The PDK used here is IHP SG13G2 with a modified .lib file: the timing, capacitance and power values were changed, while the .lef, .gds and wire RC files are unchanged. All results below are for the modified .lib, and differ from what the original PDK gives.

===== config.mk =====
export PLATFORM = ihp-sg13g2
export DESIGN_NAME = edge_detect
export DESIGN_NICKNAME = d
export VERILOG_FILES = /design/src/rtl/edge_pkg.sv /design/src/rtl/edge_channel.sv /design/src/rtl/edge_detect.sv
export SDC_FILE = /design/constraint.sdc
export NUM_CORES = 1
export LEC_CHECK = 0
export BUFFER_PORTS_ARGS = -buffer_cell sg13g2_buf_4
export CORE_MARGIN = 25
export CORE_UTILIZATION = 48
export DETAILED_ROUTE_END_ITERATION = 7
export GPL_ROUTABILITY_DRIVEN = 0
export LIB_FILES = /design/modified/sg13g2_stdcell_typ_1p20V_25C.lib
export PLACE_DENSITY_LB_ADDON = 0.08
export SLEW_MARGIN = 0
export SYNTH_ARGS = -nofsm -noshare
export SYNTH_HDL_FRONTEND = slang
export SYNTH_SLANG_ARGS = --single-unit
export TNS_END_PERCENT = 20

===== constraint.sdc =====
create_clock -name clk -period 1 [get_ports clk]
set_input_delay 0.2 -clock clk [delete_from_list [all_inputs] [get_ports clk]]
set_output_delay 0.2 -clock clk [all_outputs]
set_load 0.01 [all_outputs]

===== src/rtl/edge_pkg.sv =====
// Shared types and default sizing for the debounced edge detector.
package edge_pkg;

    typedef enum logic [1:0] {
        MODE_NONE = 2'b00,
        MODE_RISE = 2'b01,
        MODE_FALL = 2'b10,
        MODE_BOTH = 2'b11
    } edge_mode_t;

    localparam int DEF_N           = 4;
    localparam int DEF_SYNC_STAGES = 2;
    localparam int DEF_DB_CYCLES   = 4;

endpackage


===== src/rtl/edge_channel.sv =====
// One input channel: synchroniser, debounce counter, edge strobe and sticky pending flag.
module edge_channel
    import edge_pkg::*;
#(
    parameter int SYNC_STAGES = DEF_SYNC_STAGES,
    parameter int DB_CYCLES   = DEF_DB_CYCLES
) (
    input  logic       clk,
    input  logic       reset,
    input  logic       din,
    input  edge_mode_t mode,
    input  logic       clear,
    output logic       level,
    output logic       pulse,
    output logic       pending
);

    localparam int             CW       = $clog2(DB_CYCLES + 1);
    localparam logic [CW-1:0]  CNT_LAST = CW'(DB_CYCLES - 1);

    logic [SYNC_STAGES-1:0] sync_q;
    logic [CW-1:0]          cnt_q;
    logic                   s;
    logic                   upd;
    logic                   fire;

    assign s = sync_q[SYNC_STAGES-1];

    // Mode is sampled at the update edge itself, so a mode change never acts retroactively.
    always_comb begin
        upd  = (s != level) && (cnt_q == CNT_LAST);
        fire = 1'b0;
        if (upd) begin
            if (s)
                fire = (mode == MODE_RISE) || (mode == MODE_BOTH);
            else
                fire = (mode == MODE_FALL) || (mode == MODE_BOTH);
        end
    end

    always_ff @(posedge clk) begin
        if (reset) begin
            sync_q  <= '0;
            cnt_q   <= '0;
            level   <= 1'b0;
            pulse   <= 1'b0;
            pending <= 1'b0;
        end else begin
            sync_q[0] <= din;
            for (int i = 1; i < SYNC_STAGES; i++)
                sync_q[i] <= sync_q[i-1];

            if (s == level) begin
                cnt_q <= '0;
            end else if (upd) begin
                level <= s;
                cnt_q <= '0;
            end else begin
                cnt_q <= cnt_q + CW'(1);
            end

            pulse   <= fire;
            // Set has priority over a coincident clear.
            pending <= fire | (pending & ~clear);
        end
    end

endmodule


===== src/rtl/edge_detect.sv =====
// N independent debounced edge-detect channels with per-channel mode and pending flags.
module edge_detect
    import edge_pkg::*;
#(
    parameter int N           = DEF_N,
    parameter int SYNC_STAGES = DEF_SYNC_STAGES,
    parameter int DB_CYCLES   = DEF_DB_CYCLES
) (
    input  logic           clk,
    input  logic           reset,
    input  logic [N-1:0]   in,
    input  logic [2*N-1:0] mode,
    input  logic [N-1:0]   clear,
    output logic [N-1:0]   level,
    output logic [N-1:0]   pulse,
    output logic [N-1:0]   pending
);

    for (genvar i = 0; i < N; i++) begin : g_ch
        edge_channel #(
            .SYNC_STAGES (SYNC_STAGES),
            .DB_CYCLES   (DB_CYCLES)
        ) u_ch (
            .clk     (clk),
            .reset   (reset),
            .din     (in[i]),
            .mode    (edge_mode_t'(mode[2*i +: 2])),
            .clear   (clear[i]),
            .level   (level[i]),
            .pulse   (pulse[i]),
            .pending (pending[i])
        );
    end

endmodule

===== ihp-sg13g2_excerpts/config.mk =====
# Some lines of ihp-sg13g2/config.mk
# A value set with ?= is a default, which the design's own settings replace.
export DONT_USE_CELLS += \
sg13g2_lgcp_1 \
sg13g2_sighold \
sg13g2_slgcp_1 \
sg13g2_dfrbp_2
export IO_PLACER_V ?= Metal2
export IO_PLACER_H ?= Metal3
export MIN_ROUTING_LAYER    ?= Metal2
export MAX_ROUTING_LAYER    ?= Metal5

===== ihp-sg13g2_excerpts/tech.lef =====
# Some lines of ihp-sg13g2/lef/sg13g2_tech.lef
LAYER Metal1
  TYPE ROUTING ;
  DIRECTION HORIZONTAL ;
  PITCH 0.42 ;
  WIDTH 0.16 ;
END Metal1
LAYER Metal2
  TYPE ROUTING ;
  DIRECTION VERTICAL ;
  PITCH 0.48 ;
  WIDTH 0.20 ;
END Metal2
LAYER Metal3
  TYPE ROUTING ;
  DIRECTION HORIZONTAL ;
  PITCH 0.42 ;
  WIDTH 0.20 ;
END Metal3
LAYER Metal4
  TYPE ROUTING ;
  DIRECTION VERTICAL ;
  PITCH 0.48 ;
  WIDTH 0.20 ;
END Metal4
LAYER Metal5
  TYPE ROUTING ;
  DIRECTION HORIZONTAL ;
  PITCH 0.42 ;
  WIDTH 0.20 ;
END Metal5
# Some lines of ihp-sg13g2/lef/sg13g2_stdcell.lef
SITE CoreSite
  CLASS CORE ;
  SIZE 0.48 BY 3.78 ;
END CoreSite

===== ihp-sg13g2_excerpts/setRC.tcl =====
# Some lines of ihp-sg13g2/setRC.tcl
# Resistance in kohm and capacitance in pF, per um of wire. Final timing uses extracted values instead.
set_layer_rc -layer Metal2 -resistance 2.53519E-03 -capacitance 1.69121E-04
set_layer_rc -layer Metal3 -resistance 1.54329E-03 -capacitance 1.82832E-04
set_layer_rc -layer Metal4 -resistance 6.31424E-04 -capacitance 1.66454E-04
set_layer_rc -layer Metal5 -resistance 6.84051E-04 -capacitance 8.57431E-05
set_wire_rc -signal -resistance 2.07259E-03 -capacitance 1.73072E-04
set_wire_rc -clock -resistance 2.48603E-03 -capacitance 1.44812E-04

===== ihp-sg13g2_excerpts/modified/cells.lib =====
/* Modified .lib (not the original IHP SG13G2 values) */
/* An excerpt, not the whole library; the values are the modified ones that the flow read. Cells:
   for some kinds of gate, the type with the most instances after synthesis (run 1). It also covers
   part of the worst setup path after synthesis (run 1). Delay tables are given for some arcs of
   that path, cut to the rows and columns near its slews and loads. Where several tables fit an
   arc's edges, the slowest sets its delay; tables that set no delay on this path are left out.
   Further tables are examples, with their first few index points only. Other cells, attributes and
   tables are omitted. */
/* /design/modified/sg13g2_stdcell_typ_1p20V_25C.lib (modified) */
library (sg13g2_stdcell_typ_1p20V_25C) {
  delay_model : table_lookup;
  capacitive_load_unit (1,pf);
  leakage_power_unit : "1pW";
  time_unit : "1ns";
  voltage_unit : "1V";
  input_threshold_pct_fall : 50;
  input_threshold_pct_rise : 50;
  nom_voltage : 1.2;
  output_threshold_pct_fall : 50;
  output_threshold_pct_rise : 50;
  slew_lower_threshold_pct_fall : 20;
  slew_lower_threshold_pct_rise : 20;
  slew_upper_threshold_pct_fall : 80;
  slew_upper_threshold_pct_rise : 80;
  power_lut_template (POWER_7x7ds1) {
    variable_1 : input_transition_time;
    variable_2 : total_output_net_capacitance;
  }
  lu_table_template (TIMING_DELAY_7x7ds1) {
    variable_1 : input_net_transition;
    variable_2 : total_output_net_capacitance;
  }
  power_lut_template (passive_POWER_7x1ds1) {
    variable_1 : input_transition_time;
  }
  cell (sg13g2_a21oi_1) {
    area : 9.072;
    cell_leakage_power : 50.3699;
    pin (Y) {
      direction : "output";
      function : "!((A1*A2)+B1)";
      timing () {
        related_pin : "A1";
        timing_sense : negative_unate;
        timing_type : combinational;
        cell_rise (TIMING_DELAY_7x7ds1) {
          index_1 ("0.0186, 0.0966");
          index_2 ("0.001, 0.0234, 0.039");
          values ( \
            "0.0436265, 0.166194, 0.249924", \
            "0.0675625, 0.196381, 0.280506" \
          );
        }
      }
    }
    pin (A1) {
      direction : "input";
      capacitance : 0.00289336;
    }
    pin (A2) {
      direction : "input";
      capacitance : 0.00292751;
    }
    pin (B1) {
      direction : "input";
      capacitance : 0.00276316;
    }
  }
  cell (sg13g2_buf_1) {
    area : 7.2576;
    cell_leakage_power : 47.4363;
    pin (X) {
      direction : "output";
      function : "A";
      timing () {
        related_pin : "A";
        timing_sense : positive_unate;
        timing_type : combinational;
        cell_rise (TIMING_DELAY_7x7ds1) {
          index_1 ("0.0186, 0.0966, 0.174");
          index_2 ("0.001, 0.0234, 0.039");
          values ( \
            "0.0482099, 0.111856, 0.154124", \
            "0.0804851, 0.144751, 0.187089", \
            "0.100674, 0.165656, 0.207913" \
          );
        }
      }
    }
    pin (A) {
      direction : "input";
      capacitance : 0.00282924;
    }
  }
  cell (sg13g2_dfrbpq_1) {
    area : 48.9888;
    cell_leakage_power : 367.572;
    pin (Q) {
      direction : "output";
      function : "IQ";
      timing () {
        related_pin : "CLK";
        timing_sense : non_unate;
        timing_type : rising_edge;
        cell_rise (TIMING_DELAY_7x7ds1) {
          index_1 ("0.0186, 0.0966, 0.174");
          index_2 ("0.001, 0.0234");
          values ( \
            "0.254789, 0.361136", \
            "0.316029, 0.423314", \
            "0.35787, 0.464957" \
          );
        }
      }
    }
    pin (CLK) {
      direction : "input";
      capacitance : 0.00249271;
      internal_power () {
        rise_power (passive_POWER_7x1ds1) {
          index_1 ("0.0186, 0.0966, 0.174");
          values ( \
            "0.00651761, 0.00628969, 0.00630527" \
          );
        }
      }
    }
    pin (D) {
      direction : "input";
      capacitance : 0.00127766;
    }
    pin (RESET_B) {
      direction : "input";
      capacitance : 0.00457799;
    }
    ff (IQ,IQN) {
      clear : "RESET_B'";
      clocked_on : "CLK";
      next_state : "D";
    }
  }
  cell (sg13g2_inv_1) {
    area : 5.4432;
    cell_leakage_power : 34.6518;
    pin (Y) {
      direction : "output";
      function : "!(A)";
      timing () {
        related_pin : "A";
        timing_sense : negative_unate;
        timing_type : combinational;
        cell_rise (TIMING_DELAY_7x7ds1) {
          index_1 ("0.0186, 0.0966");
          index_2 ("0.001, 0.0234");
          values ( \
            "0.0230325, 0.0950845", \
            "0.0446134, 0.142664" \
          );
        }
      }
    }
    pin (A) {
      direction : "input";
      capacitance : 0.00298215;
    }
  }
  cell (sg13g2_mux2_1) {
    area : 18.144;
    cell_leakage_power : 86.2186;
    pin (X) {
      direction : "output";
      function : "(!S*A0)+(S*A1)";
      timing () {
        related_pin : "S";
        timing_sense : negative_unate;
        timing_type : combinational;
        when : "(A0 * !A1)";
        cell_rise (TIMING_DELAY_7x7ds1) {
          index_1 ("0.0966, 0.174");
          index_2 ("0.001, 0.0234, 0.039");
          values ( \
            "0.183101, 0.268397, 0.322144", \
            "0.208575, 0.293838, 0.347489" \
          );
        }
      }
      internal_power () {
        related_pin : "S";
        rise_power (POWER_7x7ds1) {
          index_1 ("0.0186, 0.0966, 0.174");
          index_2 ("0.001, 0.0234, 0.039");
          values ( \
            "0.00680758, 0.00709303, 0.00711365", \
            "0.00673907, 0.00701005, 0.00705385", \
            "0.00671567, 0.00693355, 0.00697975" \
          );
        }
      }
    }
    pin (A0) {
      direction : "input";
      capacitance : 0.00369813;
    }
    pin (A1) {
      direction : "input";
      capacitance : 0.00383653;
    }
    pin (S) {
      direction : "input";
      capacitance : 0.00671691;
    }
  }
  cell (sg13g2_nand3b_1) {
    area : 12.7008;
    cell_leakage_power : 60.5358;
    pin (Y) {
      direction : "output";
      function : "!(!A_N*B*C)";
      timing () {
        related_pin : "C";
        timing_sense : negative_unate;
        timing_type : combinational;
        cell_fall (TIMING_DELAY_7x7ds1) {
          index_1 ("0.0966, 0.174");
          index_2 ("0.001, 0.0234");
          values ( \
            "0.0945961, 0.251916", \
            "0.113142, 0.280861" \
          );
        }
      }
    }
    pin (A_N) {
      direction : "input";
      capacitance : 0.00233369;
    }
    pin (B) {
      direction : "input";
      capacitance : 0.00312174;
    }
    pin (C) {
      direction : "input";
      capacitance : 0.00313933;
    }
  }
  cell (sg13g2_nor2b_1) {
    area : 9.072;
    cell_leakage_power : 74.2471;
    pin (Y) {
      direction : "output";
      function : "!(A+!B_N)";
      timing () {
        related_pin : "B_N";
        timing_sense : positive_unate;
        timing_type : combinational;
        cell_rise (TIMING_DELAY_7x7ds1) {
          index_1 ("0.0186, 0.0966");
          index_2 ("0.001, 0.0234");
          values ( \
            "0.0661394, 0.186943", \
            "0.0969947, 0.218026" \
          );
        }
      }
      internal_power () {
        related_pin : "B_N";
        rise_power (POWER_7x7ds1) {
          index_1 ("0.0186, 0.0966, 0.174");
          index_2 ("0.001, 0.0234, 0.039");
          values ( \
            "0.00257585, 0.00267459, 0.00266754", \
            "0.00251703, 0.00264342, 0.00269872", \
            "0.00249734, 0.00261343, 0.00261746" \
          );
        }
      }
    }
    pin (A) {
      direction : "input";
      capacitance : 0.00359588;
    }
    pin (B_N) {
      direction : "input";
      capacitance : 0.00278709;
    }
  }
  cell (sg13g2_tiehi) {
    area : 7.2576;
    cell_leakage_power : 24.9684;
    pin (L_HI) {
      direction : "output";
      function : "1";
    }
  }
  cell (sg13g2_xnor2_1) {
    area : 14.5152;
    cell_leakage_power : 87.6452;
    pin (Y) {
      direction : "output";
      function : "!(A^B)";
      timing () {
        related_pin : "A";
        timing_sense : non_unate;
        timing_type : combinational;
        cell_rise (TIMING_DELAY_7x7ds1) {
          index_1 ("0.0186, 0.0966, 0.174");
          index_2 ("0.001, 0.0234, 0.039");
          values ( \
            "0.0794183, 0.272166, 0.403467", \
            "0.119629, 0.319131, 0.450963", \
            "0.144609, 0.359696, 0.492667" \
          );
        }
      }
    }
    pin (A) {
      direction : "input";
      capacitance : 0.00708346;
    }
    pin (B) {
      direction : "input";
      capacitance : 0.00641127;
    }
  }
}

# results with the modified .lib
Use of the excerpt's cells after synthesis (run 1)
Cells by type: dfrbpq_1 (count 32, total area 1567.6 µm²); buf_1 (count 13, total area 94.3 µm²); nor2b_1 (count 12, total area 108.9 µm²); mux2_1 (count 8, total area 145.2 µm²); nand3b_1 (count 8, total area 101.6 µm²); xnor2_1 (count 4, total area 58.1 µm²); a21oi_1 (count 4, total area 36.3 µm²); inv_1 (count 4, total area 21.8 µm²); tiehi (count 1, total area 7.3 µm²); types not in the excerpt (7) (count 37, total area 342.9 µm²); total (count 123, total area 2483.9 µm²).

Slew, load and delay along the worst setup path after synthesis (run 1)
OpenSTA, ideal clock, no wires.

Path kind: register to register. Clock arrival at the launching flip-flop: 0.0000 ns.

Arcs: dfrbpq_1 (timing arc CLK->Q, edge in and out rise->rise, slew at the input 0.0000 ns, output load 0.0167 pF, cell delay 0.3144 ns, arrival at the output 0.3144 ns); nand3b_1 (timing arc C->Y, edge in and out rise->fall, slew at the input 0.1259 ns, output load 0.0127 pF, cell delay 0.1858 ns, arrival at the output 0.5001 ns); mux2_1 (timing arc S->X, edge in and out fall->rise, slew at the input 0.1502 ns, output load 0.0028 pF, cell delay 0.2077 ns, arrival at the output 0.7078 ns); nor2b_1 (timing arc B_N->Y, edge in and out rise->rise, slew at the input 0.0430 ns, output load 0.0013 pF, cell delay 0.0773 ns, arrival at the output 0.7851 ns).

Arrival: 0.7851 ns. Required time: 0.7984 ns. Setup slack: 0.0133 ns.

# results with the modified .lib
==> flow_metrics.tcl, run 1 <==
set metrics [dict create \
    tapcell.inserted 0 \
    fin_area_um2 3400 \
    dp.cells 189 \
    synth_area_um2 2480 \
    drt_first_pass_iters 4 \
    synth_compound_area_share_pct 1.46 \
    worst_slew_pin_slew_ns 0.205 \
    finalHoldViolCount 0 \
    status "finished with violations" \
    wl_mm 3.88 \
    hold_path_class "in -> reg" \
    p_leak_nw 52.2 \
    timing.final.ws_setup_ns -0.0276 \
    cts_tree "built" \
    n_antenna_cell 0 \
    ys.warnings.count 1 \
    clockBufferDepth 2 \
    hpwl_mm 3.09 \
    crit_fanout 2 \
    gr-total-overflow 0 \
    portBuffers 29 \
    seq_area_um2 1590 \
    syn_area_per_cell_um2 20.2 \
    drive_gt1_share_pct 29.3 \
    synthCells 123 \
    finalSetupViolCount 3 \
    drt_iter0_markers 32 \
    worstPathRequired_ns 1.02 \
    vias 917 \
    grt_use_total_pct 4.02 \
    grt_pass1_vias 993 \
    viasPerCell 4.47 \
    yosysUniqueCellTypes 16 \
    clock_skew_ns 0.00428 \
    io_pins 30 \
    crit_chain "xor2_1 -> buf_1 -> nand3b_1 -> a21oi_1" \
    cts-htree-levels 3 \
    yosys_register_bits 32 \
    final_net_count 225 \
    ys_seq_area_share_pct 63.1 \
    drt_drc_violations_left 0 \
    clockRootBuffer "buf_4" \
    path_clk_slew_ns 0.04 \
    numCtsBuffers 9 \
    antenna_found_initial 0 \
    power.density_nw_per_um2 473 \
    synth_xor_area_share_pct 4.67 \
    metal2Wirelength_mm 2.17 \
    max_stage_delay_ns 0.31 \
    startpoint_type "register" \
    fillCellCount 235 \
    ir_drop_uv 3550 \
    wl_metal4_um 46 \
    synth_comb_area_leader "simple AND/OR/NAND/NOR gates" \
    dieWidth_um 122 \
    violations "setup timing" \
    period_minus_slack_ns 1.03 \
    routedWlPerCell_um 18.9 \
    grt_setup_unrepaired "true" \
    dieArea_um2 14900 \
    final_cells 205 \
    wl_metal3_mm 1.67 \
    critPathKind "reg -> reg" \
    syn2layout_area_growth_pct 36.8 \
    slew_headroom_pct 91.8 \
    crit_path_top_delay_cell "dfrbpq_1" \
    maxCapViolations 0 \
    multi_input_area_um2 802 \
    postRouteAntennaNets 0 \
    fmax_mhz 973 \
    drv_fanout 0 \
    clk_latency_ns 0.22 \
    place_area_um2 3170 \
    grt_pass1_wl_mm 6.15 \
    finalCritPeriodShare_pct 103 \
    core_um2 4830 \
    synthMuxAreaShare_pct 5.84 \
    grt_max_degree 9 \
    final_max_slew_viol_count 0 \
    end_kind "register" \
    critPathArrivalTime_ns 1.04 \
    initial_core_util_pct 51.4 \
    cts.sinks 32 \
    fp.dieH_um 122 \
    yosys.area_share.simple_pct 19.6 \
    rows 18 \
]
## path summary, 6_finish.rpt
| check | slack, ns | cells after the start | to | from |
|---|---|---|---|---|
| worst max register to register | -0.03 | 4 | g_ch[1].u_ch.pending$_SDFF_PP0_ | g_ch[1].u_ch.sync_q[1]$_SDFF_PP0_ |
| worst min-delay path | 0.14 | 2 | g_ch[3].u_ch.sync_q[0]$_SDFF_PP0_ | in[3] |
| worst min register to register | 0.38 | 1 | g_ch[1].u_ch.sync_q[1]$_SDFF_PP0_ | g_ch[1].u_ch.sync_q[0]$_SDFF_PP0_ |
| worst max-delay path | -0.03 | 4 | g_ch[1].u_ch.pending$_SDFF_PP0_ | g_ch[1].u_ch.sync_q[1]$_SDFF_PP0_ |
## cell type report
class | instances | share of cell area [%]
clock buffers | 9 | 3.84
inverters | 4 | 0.641
tie cells | 32 | 6.83
flip-flops and latches | 32 | 46.8
multi-input cells | 72 | 23.6
repair buffers | 56 | 18.3
## flip-flops by register name (all words and copies together) (netlist names)
register / cells
g_ch.u_ch.cnt_q: 12
g_ch.u_ch.sync_q: 8
g_ch.u_ch.level: 4
g_ch.u_ch.pending: 4
g_ch.u_ch.pulse: 4
## timing repair
action,in CTS,in global routing
pin swaps,5,8
setup buffers,1,6
hold buffers,0,0
endpoints found under the setup margin,12,24
resized for setup,5,11
cloned,0,0
## cell families after synthesis
logic type / count (synthesis)
flip-flops: 32
AND/OR/NAND/NOR: 52
XOR/XNOR: 8
other: 1
AO/OA/AOI/OAI: 4
multiplexers: 8
buffers and inverters: 18
## cell usage in the layout, fill, tap and decap left out, drive strengths merged
master and instances:
nand2 8, tiehi 32, nor2b 12, buf 65, nand2b 8, xnor2 4, inv 4, dfrbpq 32
mux2 8, xor2 4, nor3 4, nand3b 8, a21oi 4, nor2 12
## worst max-delay path: cells and delay by family (launching register included)
kind	cells	cell delay, ns
flip-flops	1	0.31
XOR/XNOR	1	0.23
buffers and inverters	1	0.11
AND/OR/NAND/NOR	1	0.09
AO/OA/AOI/OAI	1	0.08
## Yosys cell counts
library cell  count  area [µm²]
buf_1            13        94.3
buf_2             1        9.07
nand2b_2          4        58.1
xor2_1            4        58.1
nor2_1           12        87.1
inv_1             4        21.8
mux2_1            8         145
nor3_1            4        36.3
nand3b_1          8         102
tiehi             1        7.26
a21oi_1           4        36.3
nor2b_1          12         109
xnor2_1           4        58.1
dfrbpq_1         32        1570
nand2b_1          4        36.3
nand2_1           8        58.1
## layer usage
layer,vias to the layer above,GRT usage [%],share of wire [%]
Metal1,542,-,-
Metal5,-,0,0
Metal3,11,6.08,43
Metal2,364,10.5,56
Metal4,0,0,1.2
## stage by stage
step | util [%] | hold slack [ns] | TNS (ns) | power, mW | setup slack [ns]
floorplan | - | 0.309 | 0 | 1.09 | 0.0133
global route | 70.3 | 0.124 | -0.824 | 1.69 | -0.0667
finish | 70.3 | 0.144 | -0.0499 | 1.61 | -0.0276
detailed placement | 65.7 | 0.370 | -0.107 | 1.13 | -0.0407
CTS | 68.7 | 0.134 | -0.0903 | 1.62 | -0.0321
global placement | 65.7 | 0.367 | -0.0324 | 1.13 | -0.0177
## power by group
| group | switching, mW | total [mW] | internal [mW] |
|---|---|---|---|
| sequential | 0.00518 | 1.04 | 1.04 |
| combinational | 0.0460 | 0.0871 | 0.0410 |
| clock | 0.276 | 0.479 | 0.203 |
| total | 0.327 | 1.61 | 1.28 |
No activity file was read; power rests on OpenSTA's default activity.
==> inputs of run 2 (changes only) <==
--- a/config.mk
+++ b/config.mk
@@ -5,9 +5,10 @@
 export SDC_FILE = /design/constraint.sdc
 export NUM_CORES = 1
 export LEC_CHECK = 0
+export ABC_AREA = 1
 export BUFFER_PORTS_ARGS = -buffer_cell sg13g2_buf_4
 export CORE_MARGIN = 25
-export CORE_UTILIZATION = 48
+export CORE_UTILIZATION = 49
 export DETAILED_ROUTE_END_ITERATION = 7
 export GPL_ROUTABILITY_DRIVEN = 0
 export LIB_FILES = /design/modified/sg13g2_stdcell_typ_1p20V_25C.lib
==> constraint.sdc (replaced) <==
create_clock -name clk -period 1 [get_ports clk]
set_input_delay 0.25 -clock clk [delete_from_list [all_inputs] [get_ports clk]]
set_output_delay 0.25 -clock clk [all_outputs]
set_load 0.01 [all_outputs]
# results with the modified .lib
==> run 2 against run 1 <==
Net effect: the run now ends clean; combinational power decreased by 11%; routed wire length grew 1.7%; synthesized cell count is 30% higher; setup slack improved by 0.10 ns; largest cell class unchanged; largest power group unchanged; highest routed layer unchanged.
==> flow_metrics.tcl, run 2 <==
set metrics [dict create \
    grt_pass1_wl_mm 6.38 \
    fin_util_pct 67.5 \
    crit_path_top_delay_cell "dfrbpq_2" \
    clk_latency_ns 0.22 \
    top_register "g_ch.u_ch.cnt_q" \
    synth_top_cell_by_area "dfrbpq_1" \
    postRouteAntennaNets 0 \
    initial_core_util_pct 53.0 \
    end_kind "output port" \
    tns_ns 0 \
    mostFrequentLayoutCell "buf_4" \
    worst_slew_pin_slew_ns 0.135 \
    clockBufferDepth 2 \
    finalHoldViolCount 0 \
    ctsHoldBuffers 0 \
    status "finished, final reports clean" \
    n_antenna_cell 0 \
    r2r_setup_slack_ns 0.08 \
    max_stage_delay_ns 0.34 \
    p_total_mw 1.60 \
    synthCells 160 \
    grt_use_metal2_pct 10.1 \
    fmax_mhz 1080 \
    syn2layout_area_growth_pct 27.2 \
    routedWlPerCell_um 18.1 \
    holdPathEnd "g_ch[3].u_ch.sync_q[0]$_SDFF_PP0_" \
    grt_max_degree 9 \
    timing.final.ws_setup_ns 0.0753 \
    ir_drop_uv 8300 \
    syn_area_per_cell_um2 16.2 \
    cts-htree-levels 3 \
    hold_path_class "in -> reg" \
    core_um2 4900 \
    dieArea_um2 15100 \
    synth_area_um2 2600 \
    critPathArrivalTime_ns 0.67 \
    ys.warnings.count 1 \
    drt_iter0_markers 33 \
    path_clk_slew_ns 0.04 \
    r2r_end "g_ch[0].u_ch.cnt_q[1]$_SDFF_PP0_" \
    synth_top_area_share_pct 60.3 \
    ys_seq_area_share_pct 60.3 \
    io_pins 30 \
    yosysUniqueCellTypes 16 \
    slew_headroom_pct 94.6 \
    preCtsSetupSlack_ns 0.0161 \
    yosysMostFrequentCell "nor2_1" \
    drive_gt1_share_pct 28.0 \
    drt_drc_violations_left 0 \
    final_cell_mix "39 x buf_4, 35 x nor2_1, 32 x tiehi" \
    grt_pass1_vias 1035 \
    drv_fanout 0 \
    largest_reg_flops 12 \
    hpwl_mm 3.31 \
    crit_family "flip-flops" \
    yosys_register_bits 32 \
    antenna_found_initial 0 \
    synth_area_leaders "dfrbpq_1 60%, nor2_1 9.8%, nor2b_1 5.6%" \
    gr-total-overflow 0 \
    power.density_nw_per_um2 484 \
    drt_first_pass_iters 3 \
    fillCellCount 243 \
    grt_use_total_pct 3.93 \
    finalCritPeriodShare_pct 92.5 \
    cts_tree "built" \
    final_net_count 238 \
    grt.busiest_layer "Metal2" \
    vias 986 \
    worstPathRequired_ns 0.75 \
    crit_fanout 4 \
    period_minus_slack_ns 0.925 \
    use_metal4_pct 0 \
    path_buf_inv 1 \
    finalSetupViolCount 0 \
    tapcell.inserted 0 \
    crit_chain "buf_4" \
    clockRootBuffer "buf_4" \
    dieWidth_um 123 \
    wl_mm 3.95 \
    p_leak_nw 56.6 \
    numCtsBuffers 9 \
    startpoint_type "register" \
    portBuffers 29 \
    rows 18 \
    cts_setup_buffers 0 \
    rr_startpoint "g_ch[0].u_ch.sync_q[1]$_SDFF_PP0_" \
    yosys-top-cells-count "35 x nor2_1, 32 x dfrbpq_1, 21 x inv_1, 16 x nor2b_1, 12 x buf_1" \
    maxCapViolations 0 \
    synthFlopType "dfrbpq_1" \
    reg.largest.list "g_ch.u_ch.cnt_q: 12 flops, g_ch.u_ch.sync_q: 8 flops" \
    critPathKind "reg -> out" \
    hold_path.startpoint "in[3]" \
    grt_setup_unrepaired "false" \
    use_metal3_pct 6.06 \
    ff2ff_path_depth 5 \
    cts.sinks 32 \
    hold_depth 2 \
    final_max_slew_viol_count 0 \
    clock_skew_ns 0.00234 \
    viasPerCell 4.52 \
    fp.dieH_um 123 \
]
## run 2: final cells by class
class | count | area [µm²] | share of cell area [%]
Clock buffer | 9 | 131 | 3.95
Inverter | 27 | 160 | 4.83
Multi-Input combinational cell | 86 | 749 | 22.7
Sequential cell | 32 | 1580 | 47.9
Tie cell | 32 | 232 | 7.03
Timing Repair Buffer | 32 | 450 | 13.6
## run 2: worst max path at each step
stage | from | to | slack, ns | cells past startpoint
floorplan | g_ch[1].u_ch.sync_q[1]$_SDFF_PP0_ | g_ch[1].u_ch.pending$_SDFF_PP0_ | 0.18 | 5
global placement | reset | g_ch[0].u_ch.cnt_q[1]$_SDFF_PP0_ | 0.09 | 5
detailed placement | reset | g_ch[0].u_ch.cnt_q[1]$_SDFF_PP0_ | 0.02 | 5
CTS | g_ch[1].u_ch.level$_SDFFE_PP0P_ | level[1] | 0.009 | 1
global route | g_ch[1].u_ch.cnt_q[0]$_SDFF_PP0_ | g_ch[1].u_ch.pending$_SDFF_PP0_ | 0.0004 | 4
finish | g_ch[1].u_ch.level$_SDFFE_PP0P_ | level[1] | 0.08 | 1
## run 2: per-layer routing
| metal | wire, µm | up-vias | part of all wire (%) |
|---|---|---|---|
| Metal5 | 0 | - | 0 |
| Metal2 | 2220 | 396 | 56 |
| Metal3 | 1710 | 6 | 43 |
| Metal4 | 27 | 0 | 0.68 |
| Metal1 | - | 584 | - |
## run 2: cells by family (layout without fill, tap and decap cells)
group,after synthesis,count (layout),share of synthesized area [%]
AND/OR/NAND/NOR,83,83,27.7
AO/OA/AOI/OAI,3,3,1.05
flip-flops,32,32,60.3
buffers and inverters,41,68,10.7
other,1,32,0.279
## run 2: what timing repair did
| action | in CTS | in global routing |
|---|---|---|
| endpoints found under the setup margin | 0 | 17 |
| endpoints found under the hold margin | 0 | 0 |
| resized for setup | 0 | 11 |
## run 2: power breakdown
part	internal [mW]	switching, mW
combinational	0.0330	0.0449
sequential	1.04	0.00794
clock	0.203	0.276
## run 2: stage by stage
step | hold slack, ns | std cells | area, µm²
final | 0.192 | 218 | 3310
after CTS | 0.184 | 218 | 3280
after detailed placement | 0.373 | 209 | 3150
after floorplan | 0.359 | 191 | 2820
after global placement | 0.369 | 209 | 3150
after global routing | 0.170 | 218 | 3310
==> inputs of run 3 (changes only) <==
--- a/config.mk
+++ b/config.mk
@@ -12,7 +12,7 @@
 export DETAILED_ROUTE_END_ITERATION = 7
 export GPL_ROUTABILITY_DRIVEN = 0
 export LIB_FILES = /design/modified/sg13g2_stdcell_typ_1p20V_25C.lib
-export PLACE_DENSITY_LB_ADDON = 0.08
+export PLACE_DENSITY = 0.77
 export SLEW_MARGIN = 0
 export SYNTH_ARGS = -nofsm -noshare
 export SYNTH_HDL_FRONTEND = slang
# results with the modified .lib
==> run 3 against run 2 <==
Net effect: core utilization barely moved; cell count grew 0.46%; highest routed layer unchanged; power increased by 0.36%; largest power group unchanged; sequential power about the same; largest cell class unchanged; clock power is 1% higher; non-clock buffer count rose by 1; die area unchanged.
==> flow_metrics.tcl, run 3 (synthesized netlist as in run 2, its figures left out) <==
set metrics [dict create \
    cts_tree "built" \
    viasPerCell 4.72 \
    cts.sinks 32 \
    tns_ns 0 \
    crit_family "flip-flops" \
    initial_core_util_pct 53.0 \
    period_minus_slack_ns 0.953 \
    core_um2 4900 \
    drive_gt1_share_pct 27.4 \
    worst_slew_pin_slew_ns 0.133 \
    numCtsBuffers 9 \
    cts-htree-levels 3 \
    use_metal3_pct 6.26 \
    grt_use_total_pct 4.15 \
    top_register "g_ch.u_ch.cnt_q" \
    path_buf_inv 1 \
    critPathArrivalTime_ns 0.70 \
    grt_use_metal2_pct 10.9 \
    finalHoldViolCount 0 \
    drt_iter0_markers 52 \
    vias 1034 \
    grt_max_degree 9 \
    power.density_nw_per_um2 486 \
    preCtsSetupSlack_ns 0.0526 \
    timing.final.ws_setup_ns 0.0465 \
    grt_pass1_vias 1091 \
    maxCapViolations 0 \
    crit_fanout 4 \
    ir_drop_uv 5100 \
    r2r_end "g_ch[2].u_ch.pending$_SDFF_PP0_" \
    clk_latency_ns 0.22 \
    hpwl_mm 3.46 \
    dp.cells 209 \
    holdPathEnd "g_ch[0].u_ch.sync_q[0]$_SDFF_PP0_" \
    slew_headroom_pct 94.7 \
    use_metal4_pct 0 \
    gr-total-overflow 0 \
    rows 18 \
    finalCritPeriodShare_pct 95.3 \
    rr_startpoint "g_ch[2].u_ch.cnt_q[0]$_SDFF_PP0_" \
    portBuffers 29 \
    grt_pass1_wl_mm 6.75 \
    finalSetupViolCount 0 \
    fmax_mhz 1050 \
    largest_reg_flops 12 \
    syn2layout_area_growth_pct 27.3 \
    final_cell_mix "38 x buf_4, 35 x nor2_1, 32 x tiehi" \
    hold_path_class "in -> reg" \
    path_clk_slew_ns 0.04 \
    clockBufferDepth 2 \
    place_area_um2 3150 \
    dieWidth_um 123 \
    final_max_slew_viol_count 0 \
    fin_area_um2 3310 \
    hold_path.startpoint "in[0]" \
    clock_skew_ns 0.00362 \
    end_kind "output port" \
    io_pins 30 \
    crit_path_top_delay_cell "dfrbpq_1" \
    r2r_setup_slack_ns 0.05 \
    postRouteAntennaNets 0 \
    p_leak_nw 55.1 \
    startpoint_type "register" \
    hold_depth 2 \
    crit_chain "buf_4" \
    dieArea_um2 15100 \
    max_stage_delay_ns 0.35 \
    drt_first_pass_iters 4 \
    final_net_count 239 \
    wl_mm 4.17 \
    n_antenna_cell 0 \
    grt.busiest_layer "Metal2" \
    ff2ff_path_depth 4 \
    routedWlPerCell_um 19.0 \
    tapcell.inserted 0 \
    fillCellCount 255 \
    worstPathRequired_ns 0.75 \
    mostFrequentLayoutCell "buf_4" \
    antenna_found_initial 0 \
    clockRootBuffer "buf_4" \
    status "finished, final reports clean" \
    fp.dieH_um 123 \
    reg.largest.list "g_ch.u_ch.cnt_q: 12 flops, g_ch.u_ch.sync_q: 8 flops" \
    p_total_mw 1.61 \
    drv_fanout 0 \
    drt_drc_violations_left 0 \
    final_cells 219 \
    critPathKind "reg -> out" \
]
==> run 3: power breakdown <==
group          internal, mW  switching, mW  total (mW)
sequential             1.04        0.00839        1.04
clock                 0.203          0.281       0.484
combinational        0.0322         0.0461      0.0783
==> run 3: per-layer routing <==
metal	vias up	routed length, µm
Metal5	-	0
Metal4	0	73
Metal3	15	1830
Metal2	434	2270
Metal1	585	-
==> run 3: how the worst max path moves through the flow <==
stage | end | depth (start not counted) | slack (ns) | start
final | level[2] | 1 | 0.05 | g_ch[2].u_ch.level$_SDFFE_PP0P_
after floorplan | g_ch[1].u_ch.pending$_SDFF_PP0_ | 5 | 0.18 | g_ch[1].u_ch.sync_q[1]$_SDFF_PP0_
after global placement | g_ch[0].u_ch.pending$_SDFF_PP0_ | 6 | 0.11 | g_ch[0].u_ch.sync_q[1]$_SDFF_PP0_
after detailed placement | g_ch[0].u_ch.pending$_SDFF_PP0_ | 4 | 0.05 | g_ch[0].u_ch.cnt_q[0]$_SDFF_PP0_
after global routing | g_ch[3].u_ch.pending$_SDFF_PP0_ | 6 | -0.0007 | g_ch[3].u_ch.sync_q[1]$_SDFF_PP0_
after CTS | g_ch[2].u_ch.pending$_SDFF_PP0_ | 6 | 0.02 | g_ch[2].u_ch.sync_q[1]$_SDFF_PP0_
==> run 3: area by class of cell <==
| cell class | count | area [µm²] | share of cell area [%] |
|---|---|---|---|
| Sequential cell | 32 | 1580 | 47.8 |
| Multi-Input combinational cell | 86 | 753 | 22.8 |
| Timing Repair Buffer | 33 | 450 | 13.6 |
| Tie cell | 32 | 232 | 7.02 |
| Inverter | 27 | 160 | 4.83 |
| Clock buffer | 9 | 131 | 3.95 |
==> run 3: repair_timing <==
item	in CTS	in global routing
hold buffers	0	0
setup buffers	0	1
resized for setup	0	11
endpoints found under the setup margin	0	16
==> run 3: stage by stage <==
stage	hold slack [ns]	utilization [%]
5_1_grt	0.182	67.5
3_3_place_gp	0.370	64.2
2_1_floorplan	0.359	-
3_5_place_dp	0.371	64.2
4_1_cts	0.187	66.9
6_report	0.194	67.5
